File: config.mk
export PLATFORM = ihp-sg13g2
export DESIGN_NAME = shift_add_multiplier
export DESIGN_NICKNAME = d
export VERILOG_FILES = /design/src/rtl/shift_add_multiplier.sv
export SDC_FILE = /design/constraint.sdc
export NUM_CORES = 1
export LEC_CHECK = 0
export BUFFER_PORTS_ARGS = -buffer_cell sg13g2_buf_2
export CORE_MARGIN = 18
export CORE_UTILIZATION = 40
export CTS_CLUSTER_DIAMETER = 40
export DETAILED_ROUTE_END_ITERATION = 7
export HOLD_SLACK_MARGIN = 0.15
export SYNTH_ARGS = -nofsm -noshare
export SYNTH_HDL_FRONTEND = slang
export SYNTH_SLANG_ARGS = --single-unit
export TNS_END_PERCENT = 50
File: constraint.sdc
create_clock -name clk -period 2.05 [get_ports clk]
set_clock_uncertainty 0.05 [all_clocks]
set_input_delay 0.41 -clock clk [delete_from_list [all_inputs] [get_ports clk]]
set_output_delay 0.41 -clock clk [all_outputs]
set_load 0.05 [all_outputs]
File: src/rtl/shift_add_multiplier.sv
// rtl/shift_add_multiplier.sv - sequential shift-add unsigned w x w -> 2w multiplier on a ripple-carry adder
// Optional early termination when the remaining multiplier bits are zero: define MUL_EARLY_TERM_EN.

module ripple_carry_adder #(
  parameter int w = 8
) (
  input  logic [w-1:0] x,
  input  logic [w-1:0] y,
  input  logic         ci,
  output logic [w-1:0] s
);

  always_comb begin
    logic c;
    c = ci;
    s = '0;
    for (int i = 0; i < w; i++) begin
      s[i] = x[i] ^ y[i] ^ c;
      c    = (x[i] & y[i]) | (c & (x[i] ^ y[i]));
    end
  end

endmodule

module shift_add_multiplier #(
  parameter int w = 8
) (
  input  logic           clk,
  input  logic           rst,
  input  logic           start,
  input  logic [w-1:0]   a,
  input  logic [w-1:0]   b,
  output logic           busy,
  output logic           done,
  output logic [2*w-1:0] product
);

  localparam int CW = $clog2(w + 1);

  typedef enum logic [1:0] {IDLE, RUN, DONE} state_t;

  state_t          state;
  state_t          state_next;
  logic [w-1:0]    m;
  logic [w-1:0]    q;
  logic [w-1:0]    acc;
  logic [CW-1:0]   cnt;
  logic [w:0]      s;
  logic [w:0]      t;
  logic [w-1:0]    acc_step;
  logic [w-1:0]    q_step;
  logic            finish;
  logic [2*w-1:0]  result;

  // Zero-extended operands keep the carry in s[w], since the adder has no carry-out.
  ripple_carry_adder #(.w(w + 1)) u_adder (
    .x  ({1'b0, acc}),
    .y  ({1'b0, m}),
    .ci (1'b0),
    .s  (s)
  );

  always_comb begin
    t        = q[0] ? s : {1'b0, acc};
    acc_step = t[w:1];
    q_step   = {t[0], q[w-1:1]};
`ifdef MUL_EARLY_TERM_EN
    begin
      logic [w-1:0] remaining;
      remaining = (q >> 1) & ~({w{1'b1}} << (cnt - CW'(1)));
      finish    = (cnt == CW'(1)) || (remaining == '0);
      // Apply the skipped shifts in one step so the result matches the full-length path.
      result    = {acc_step, q_step} >> (cnt - CW'(1));
    end
`else
    finish = (cnt == CW'(1));
    result = {acc_step, q_step};
`endif
  end

  always_ff @(posedge clk) begin
    if (rst) begin
      state <= IDLE;
    end else begin
      state <= state_next;
    end
  end

  always_comb begin
    state_next = state;
    busy       = (state != IDLE);
    done       = (state == DONE);
    case (state)
      IDLE:    if (start) state_next = RUN;
      RUN:     if (finish) state_next = DONE;
      DONE:    state_next = IDLE;
      default: state_next = IDLE;
    endcase
  end

  always_ff @(posedge clk) begin
    if (rst) begin
      m       <= '0;
      q       <= '0;
      acc     <= '0;
      cnt     <= '0;
      product <= '0;
    end else begin
      case (state)
        IDLE: begin
          if (start) begin
            m   <= a;
            q   <= b;
            acc <= '0;
            cnt <= CW'(w);
          end
        end
        RUN: begin
          acc <= acc_step;
          q   <= q_step;
          cnt <= cnt - CW'(1);
          if (finish) product <= result;
        end
        default: ;
      endcase
    end
  end

endmodule

== Word-level counts from Yosys, hierarchy flattened ==
Cells that the tools add are included.
Storage, ports and cells
  output and inout bits: 18
  register bits: 46
  input port bits: 19
  word-level logic and storage cells: 66
Operators by class
  equal/unequal tests: 5
  reductions and logical operators: 7
  bitwise operators: 37
  add/subtract/negate cells: 1
  multiplexer cells: 10
Operators with widths (number)
  one-hot mux 8 bit (2 select lines): 2
  2-to-1 mux 8 bit: 2
  bitwise AND 1 bit: 15
  bitwise XOR 1 bit: 15
  2-to-1 mux 9 bit: 1
  one-hot mux 4 bit (2 select lines): 1
  AND reduction 2 bit: 4
  bitwise OR 1 bit: 7
  equality test 4 x 1 -> 1 bit, second input constant: 1
  2-to-1 mux 2 bit: 2
  2-to-1 mux 4 bit: 1
  != test 2 bit, second input constant: 2
  one-hot mux 2 bit (2 select lines): 1
  nonzero test 2 bit: 2
  subtractor 4 x 1 -> 4 bit, second input constant: 1
  equality test 2 x 1 -> 1 bit, second input constant: 1
  equality test 2 bit, second input constant: 1
  zero test 2 bit: 1

== Depth between registers and ports, before layout ==
Gate-level depths: netlist of run 1.
  depth after elaboration: 17
  gate-level depth with buffers: 7
  mapped depth without buffers: 7

== Hierarchy ==
From an unflattened synthesis of run 1, not the netlist that was laid out.
Unflattened totals
  cell total of the unflattened synthesis: 304
  area total of the unflattened synthesis: 5002.1 um^2
Modules (own cells, without submodules)
  shift_add_multiplier: cells an instance 243, times used 1, area each 4336.3 um^2, sequential area each 2253.5 um^2
  ripple_carry_adder: cells an instance 61, times used 1, area each 665.8 um^2, sequential area each 0.0 um^2

== Least setup slack after synthesis of run 1 ==
No wires, ideal clock.
  path kind: reg-to-reg
  start: register acc[0]
  end: register product[14]
  buffers on the path: 0
  arrival time: 1.253 ns
  setup slack: 0.623 ns
  stages on the path, launching flop included: 8
  path through: dfrbpq_1 a22oi_1 o21ai_1 a21oi_2 a221oi_1 a221oi_1 or4_1 a21oi_2
Between the ends
  longest elaborated chain between the ends: 15
Ends and longest elaborated chain
  start, declared: line 46  | logic [w-1:0] acc;
  start signal, assigned: line 119  | acc <= acc_step;
  bitwise AND 1 bit (2 in a row): line 19  | c = (x[i] & y[i]) | (c & (x[i] ^ y[i]));
  bitwise OR 1 bit: line 19
  bitwise AND 1 bit: line 19
  bitwise OR 1 bit: line 19
  bitwise AND 1 bit: line 19
  bitwise OR 1 bit: line 19
  bitwise AND 1 bit: line 19
  bitwise OR 1 bit: line 19
  bitwise AND 1 bit: line 19
  bitwise OR 1 bit: line 19
  bitwise AND 1 bit: line 19
  bitwise OR 1 bit: line 19
  bitwise XOR 1 bit: line 18  | s[i] = x[i] ^ y[i] ^ c;
  2-to-1 mux 9 bit: line 64  | t = q[0] ? s : {1'b0, acc};
  end signal, assigned: line 122  | if (finish) product <= result;
  end, declared: line 35  | output logic [2*w-1:0] product
No other way between the ends.
A chain may end at the register's enable or synchronous reset.

== Final worst setup path of run 1 ==
Ends and elaborated chain as after synthesis.

==> results of run 1 <==
## cell usage in the layout, fill, tap and decap left out, types with 2 or more instances in the layout
cell type	netlist	layout
nand2b_1	13	13
nor2_1	32	32
nand3b_1	3	3
xor2_1	3	3
buf_4	0	9
mux2_1	2	2
nand2_1	51	51
or2_1	3	3
a22oi_1	7	7
and2_1	9	9
nor4_1	3	3
and3_1	2	2
buf_2	0	36
dfrbpq_1	46	46
o21ai_1	25	25
nand3_1	4	4
tiehi	1	46
and4_1	3	3
nor3_1	11	11
a221oi_1	6	6
a21oi_2	2	2
xnor2_1	8	8
or4_1	2	2
a21oi_1	31	31
inv_1	9	11
buf_1	16	22
a21o_1	2	2
nor2b_1	3	3
## critical path: cells and delay by family, from the launching register on
family,cells,cell delay [ns]
AOI/OAI and AO/OA,6,0.80
buffers and inverters,1,0.15
DFF,1,0.22
and+or+nand+nor,1,0.26
## metal layers
| metal | vias up | GRT usage, % |
|---|---|---|
| Metal3 | 18 | 9.58 |
| Metal5 | - | 0 |
| Metal2 | 966 | 15.2 |
| Metal4 | 0 | 0 |
| Metal1 | 1219 | - |
## cell families after synthesis
kind of cell,Yosys count
AO/OA/AOI/OAI,73
XOR/XNOR,11
buffers and inverters,25
flip-flops,46
multiplexers,2
other,1
AND/OR/NAND/NOR,142
## state kept, by name, indices dropped and copies added, names as in the netlist
name and cells:
m 8, cnt 4, acc 8, state 2, product 16, q 8
## stage by stage
step	worst slack [ns]	cells	power [mW]
final	0.451	398	1.82
after global routing	0.320	398	1.89
after CTS	0.457	398	1.84
after detailed placement	0.467	387	1.47
after global placement	0.523	387	1.46
after floorplan	0.623	345	1.42
## final cells by class
cell class / count / share of cell area [%]
clock buffer: 9 / 2.43
clock inverter: 2 / 0.202
inverter: 9 / 0.910
multi-input combinational: 228 / 39.3
sequential: 46 / 41.9
tie: 46 / 6.20
timing repair buffer: 58 / 9.04
## report_power, final
part / total (mW) / internal, mW / switching [mW]
Clock: 0.371 / 0.164 / 0.207
Combinational: 0.166 / 0.0620 / 0.104
Sequential: 1.29 / 1.26 / 0.0249
Total: 1.82 / 1.49 / 0.336
## final timing paths
kind	end	slack [ns]	cells after the start
max	product[14]$_SDFFE_PP0P_	0.45	8
min	product[3]$_SDFFE_PP0P_	0.25	2
max reg2reg	product[14]$_SDFFE_PP0P_	0.45	8
min reg2reg	product[3]$_SDFFE_PP0P_	0.25	2
==> results_dict.tcl, run 1 <==
set metrics [dict create \
    die_w_um 143 \
    cts_resized 0 \
    final_routed_wire_length_divided_by_cell_count_um 21.4 \
    highest-signal-layer "Metal4" \
    post-dp-hpwl_mm 6.60 \
    fin_crit_sh_pct 78.0 \
    critical_path.startpoint_type "register" \
    relSlewSlack_pct 84.9 \
    vias 2203 \
    finalMaxSlewViolations 0 \
    hold_viol 0 \
    fanout_violations 0 \
    metal4_length_um 39 \
    clock_tree.htree_level_count 3 \
    crit_path_start "acc[0]$_SDFFE_PP0P_" \
    worst_slew_pin_slew_ns 0.380 \
    final.hold.worst_slack_ns 0.248 \
    yosysMostFrequentCell "nand2_1" \
    io_buffers 36 \
    start_point_of_the_worst_hold_path "product[3]$_SDFFE_PP0P_" \
    wl_metal3_mm 3.82 \
    first_drt_iteration_drcs 175 \
    worst_skew_pair.late_latency_ns 0.24 \
    timing.final.crit_period_ns 1.60 \
    numCtsBuffers 9 \
    cts_setup_buffers 0 \
    routability_congestion_estimate_from_global_placement 0.466 \
    stdcell_area_um2 5380 \
    crit_path_top_delay_cell "or4_1" \
    grt_pass1_vias 2257 \
    finalSetupViolCount 0 \
    cts-hold-fix-buffers 0 \
    core_um2 10800 \
    required_ns 2.11 \
    totalWireLength_mm 8.50 \
    grt_overflow 0 \
    number_of_tap_cells_inserted 0 \
    multiInputGateArea_um2 2120 \
    floorplan.die_area_um2 20300 \
    dominant_combinational_cell_family_by_area_after_synthesis "simple AND/OR/NAND/NOR gates" \
    synth_top_area_share_pct 49.6 \
    synth.top_cells.by_count "nand2_1 (51), dfrbpq_1 (46), nor2_1 (32), a21oi_1 (31), o21ai_1 (25)" \
    num_io_pins 37 \
    grt_start_max_net_pins 9 \
    vdd_drop_max_mv 3.15 \
    drt_pass1_iterations 4 \
    drive_above_1_share_pct 12.1 \
    post-synth-top-area-cell "dfrbpq_1" \
    post_synth.cell_area_avg_um2 15.1 \
    worst_r2r_start "acc[0]$_SDFFE_PP0P_" \
    power.density_cell_area_nw_per_um2 339 \
    tns_ns 0 \
    n_antenna_cell 0 \
    die_h_um 143 \
    synth_compound_gate_area_share_pct 16.0 \
    drcViolationCount 0 \
    cts.root.buffer_cell "buf_4" \
    synth_xor_area_share_pct 3.51 \
    layout.filler_cells 657 \
    ys_seq_area_share_pct 49.6 \
    rsz0062_at_grt "false" \
    fraction_of_synthesized_area_in_multiplexers_pct 0.799 \
    synth_top_flop_cell "dfrbpq_1" \
    yosysWarnings 1 \
    cp-end-kind "register" \
    synth.distinct_cells 29 \
    floorplan.initialDensity_pct 42.0 \
    timing.hold.worst.class "register to register" \
    nets 417 \
    worst_setup_hold_path_clk_slew_ns 0.04 \
    ff_latch_area_um2 2250 \
    synth_simple_gate_area_share_pct 26.3 \
    detail_route.vias_per_cell 5.54 \
    power.leakage_nw 356 \
    ant_nets 0 \
    area.growth.synth_to_final_pct 18.5 \
    critPathMaxStageDelay_ns 0.26 \
    synth.cell_area_um2 4540 \
    main_area_contributors_after_synthesis "dfrbpq_1 (50%), nand2_1 (8.1%), a21oi_1 (6.2%), nor2_1 (5.1%), o21ai_1 (5.0%)" \
    cap_viol_max_count 0 \
    fmax_mhz 625 \
    critical_path.max_fanout 8 \
    finish.utilization_pct 49.7 \
    tritoncts "done" \
    status "completed" \
    cts_num_sinks 46 \
    synth-seq-cells 46 \
    synthCells 300 \
    grt_util_all_layers_pct 6.04 \
    critPathArrivalTime_ns 1.66 \
    antenna_found_initial 0 \
    detailed_place.area_um2 5240 \
    metal2Wirelength_mm 4.64 \
    max-clock-path-buffers 2 \
    worst-setup-path-type "register to register" \
    placement_rows 27 \
    grt_pass1_wl_mm 13.7 \
    timing.critical_path.cells "a22oi_1 > o21ai_1 > a21oi_2 > buf_1 > o21ai_1 > a221oi_1 > or4_1 > a21oi_2" \
]
Note: power is estimated with default switching activity, not from simulation.
==> run 2, diff against run 1 <==
clock period = 1.3 ns   (was 2.05 ns; I/O delays follow)
==> run 2 against run 1 <==
The run now ends with setup timing unresolved. Global-route usage increased by 0.31 points. Power rose by 63%. Design area up 12%. Sequential share of layout area decreased by 4.4 points. Combinational power rose by 95%. Die area unchanged. Register-to-register slack lost 0.62 ns. Clock power rose by 70%. Worst setup slack worse by 0.62 ns. Sequential cell count is the same. Hold slack got worse by 0.031 ns. Via count rose by 8.7%. Largest cell class unchanged. Highest routed layer is now Metal5.
==> results_dict.tcl, run 2 (same netlist as run 1, synthesis figures left out) <==
set metrics [dict create \
    die_w_um 143 \
    cap_viol_max_count 0 \
    drcViolationCount 0 \
    timing.final.crit_period_ns 1.47 \
    fin_crit_sh_pct 113 \
    nets 468 \
    top_library_cells_by_usage_in_the_layout_fill_and_taps_aside "buf_1 (57), nand2_1 (50), tiehi (46)" \
    numCtsBuffers 9 \
    fmax_mhz 682 \
    grt_overflow 0 \
    final_routed_wire_length_divided_by_cell_count_um 19.3 \
    finalMaxSlewViolations 0 \
    grt_pass1_vias 2468 \
    critPathArrivalTime_ns 1.53 \
    regMostFlops "product" \
    final_critical_path_setup_slack_ns -0.165 \
    placement_rows 27 \
    timing.hold.worst.class "input pin to register" \
    vdd_drop_max_mv 5.14 \
    clockPowerShare_pct 21.2 \
    io_buffers 36 \
    clock_tree.htree_level_count 3 \
    post-dp-hpwl_mm 6.71 \
    floorplan.initialDensity_pct 42.0 \
    detail_route.vias_per_cell 5.27 \
    die_h_um 143 \
    core_um2 10800 \
    critPathMaxStageDelay_ns 0.24 \
    total_power_mw 2.98 \
    power.combinational.fraction_pct 10.9 \
    cp-end-kind "register" \
    ant_nets 0 \
    layout.cells.most_common "buf_1" \
    cts.root.buffer_cell "buf_4" \
    antenna_found_initial 0 \
    switching_share_pct 18.3 \
    hold_viol 0 \
    power.density_cell_area_nw_per_um2 495 \
    drive_above_1_share_pct 15.6 \
    routability_congestion_estimate_from_global_placement 0.466 \
    cellInternalPower_mw 2.44 \
    required_ns 1.36 \
    critical_path.max_fanout 6 \
    setup.reg_to_reg.worst_slack_ns -0.17 \
    timing.critical_path.cells "buf_8 > nor2_2 > o21ai_1 > a21oi_2 > a221oi_1 > xor2_1 > buf_2 > a21oi_1 > nor3_1" \
    worst_setup_hold_path_clk_slew_ns 0.05 \
    tritoncts "done" \
    worst_skew_pair.late_latency_ns 0.24 \
    fanout_violations 0 \
    num_io_pins 37 \
    cts_num_sinks 46 \
    area.growth.synth_to_final_pct 32.6 \
    sequential_power_share_pct 68.0 \
    status "finished with violations" \
    totalWireLength_mm 8.78 \
    violations "setup timing" \
    rsz0062_at_grt "true" \
    floorplan.die_area_um2 20300 \
    power.switching_mw 0.546 \
    crit_path_top_delay_cell "a221oi_1" \
    worst-setup-path-type "register to register" \
    grt_start_max_net_pins 9 \
    largest_reg_flops 16 \
    relSlewSlack_pct 89.2 \
    number_of_tap_cells_inserted 0 \
    worst_slew_pin_slew_ns 0.271 \
    vias 2394 \
    n_antenna_cell 0 \
    grt_pass1_wl_mm 14.6 \
    finalSetupViolCount 13 \
    critical_path.startpoint_type "register" \
    pre_cts_ws_ns -0.168 \
    max-clock-path-buffers 2 \
    first_drt_iteration_drcs 156 \
    power.leakage_nw 325 \
    grt_util_all_layers_pct 6.36 \
    drt_pass1_iterations 4 \
]
[run 2: worst paths after layout]
path,endpoint,startpoint,depth (start not counted)
max reg2reg,product[13]$_SDFFE_PP0P_,m[1]$_SDFFE_PP0P_,9
min reg2reg,product[0]$_SDFFE_PP0P_,product[0]$_SDFFE_PP0P_,2
min,q[4]$_SDFFE_PP0P_,b[4],3
max,product[13]$_SDFFE_PP0P_,m[1]$_SDFFE_PP0P_,9
[run 2: repair_timing]
| item | CTS | global route |
|---|---|---|
| hold endpoints to repair | 11 | 0 |
| pin swaps | 13 | 22 |
| setup buffers | 11 | 11 |
| resized for setup | 3 | 11 |
| hold buffers | 9 | 0 |
| setup endpoints to repair | 11 | 15 |
[run 2: worst max-delay path: cells and delay by family, from the launching register on]
kind            cells  cell delay, ns
xor+xnor            1            0.17
buf+inv             2            0.19
flops               1            0.20
compound gates      4            0.61
simple gates        2            0.12
[run 2: metrics by stage]
| stage | util (%) | std cells | setup TNS [ns] | cell area, um^2 | hold WS [ns] |
|---|---|---|---|---|---|
| CTS | 54.7 | 450 | -0.845 | 5920 | 0.195 |
| detailed placement | 50.8 | 414 | -1.11 | 5500 | 0.240 |
| floorplan | - | 345 | -0.320 | 4880 | 0.223 |
| finish | 55.7 | 454 | -1.07 | 6030 | 0.217 |
| global placement | 50.8 | 414 | -0.562 | 5500 | 0.228 |
| global route | 55.7 | 454 | -2.40 | 6030 | 0.189 |
[run 2: layout make-up]
type / count / area [um^2]
clock buffers: 14 / 167
clock inverters: 2 / 10.9
fillers: 633 / 4800
inverters: 9 / 49.0
multi-input cells: 228 / 2160
flip-flops and latches: 46 / 2260
tie cells: 46 / 334
repair buffers: 109 / 1050
[run 2: layer usage]
metal / track usage (%) / vias up / routed length (um)
Metal4: 0 / 2 / 139
Metal5: 0 / - / 27
Metal2: 15.9 / 1027 / 4750
Metal3: 10.2 / 39 / 3860
Metal1: - / 1326 / -
[run 2: power groups by stage]
stage | clock network, mW | logic (mW) | registers, mW
after floorplan | 0 | 0.178 | 2.06
after global placement | 0 | 0.284 | 2.05
after detailed placement | 0 | 0.288 | 2.05
after CTS | 0.656 | 0.310 | 2.03
after global routing | 0.712 | 0.365 | 2.03
final | 0.631 | 0.324 | 2.03
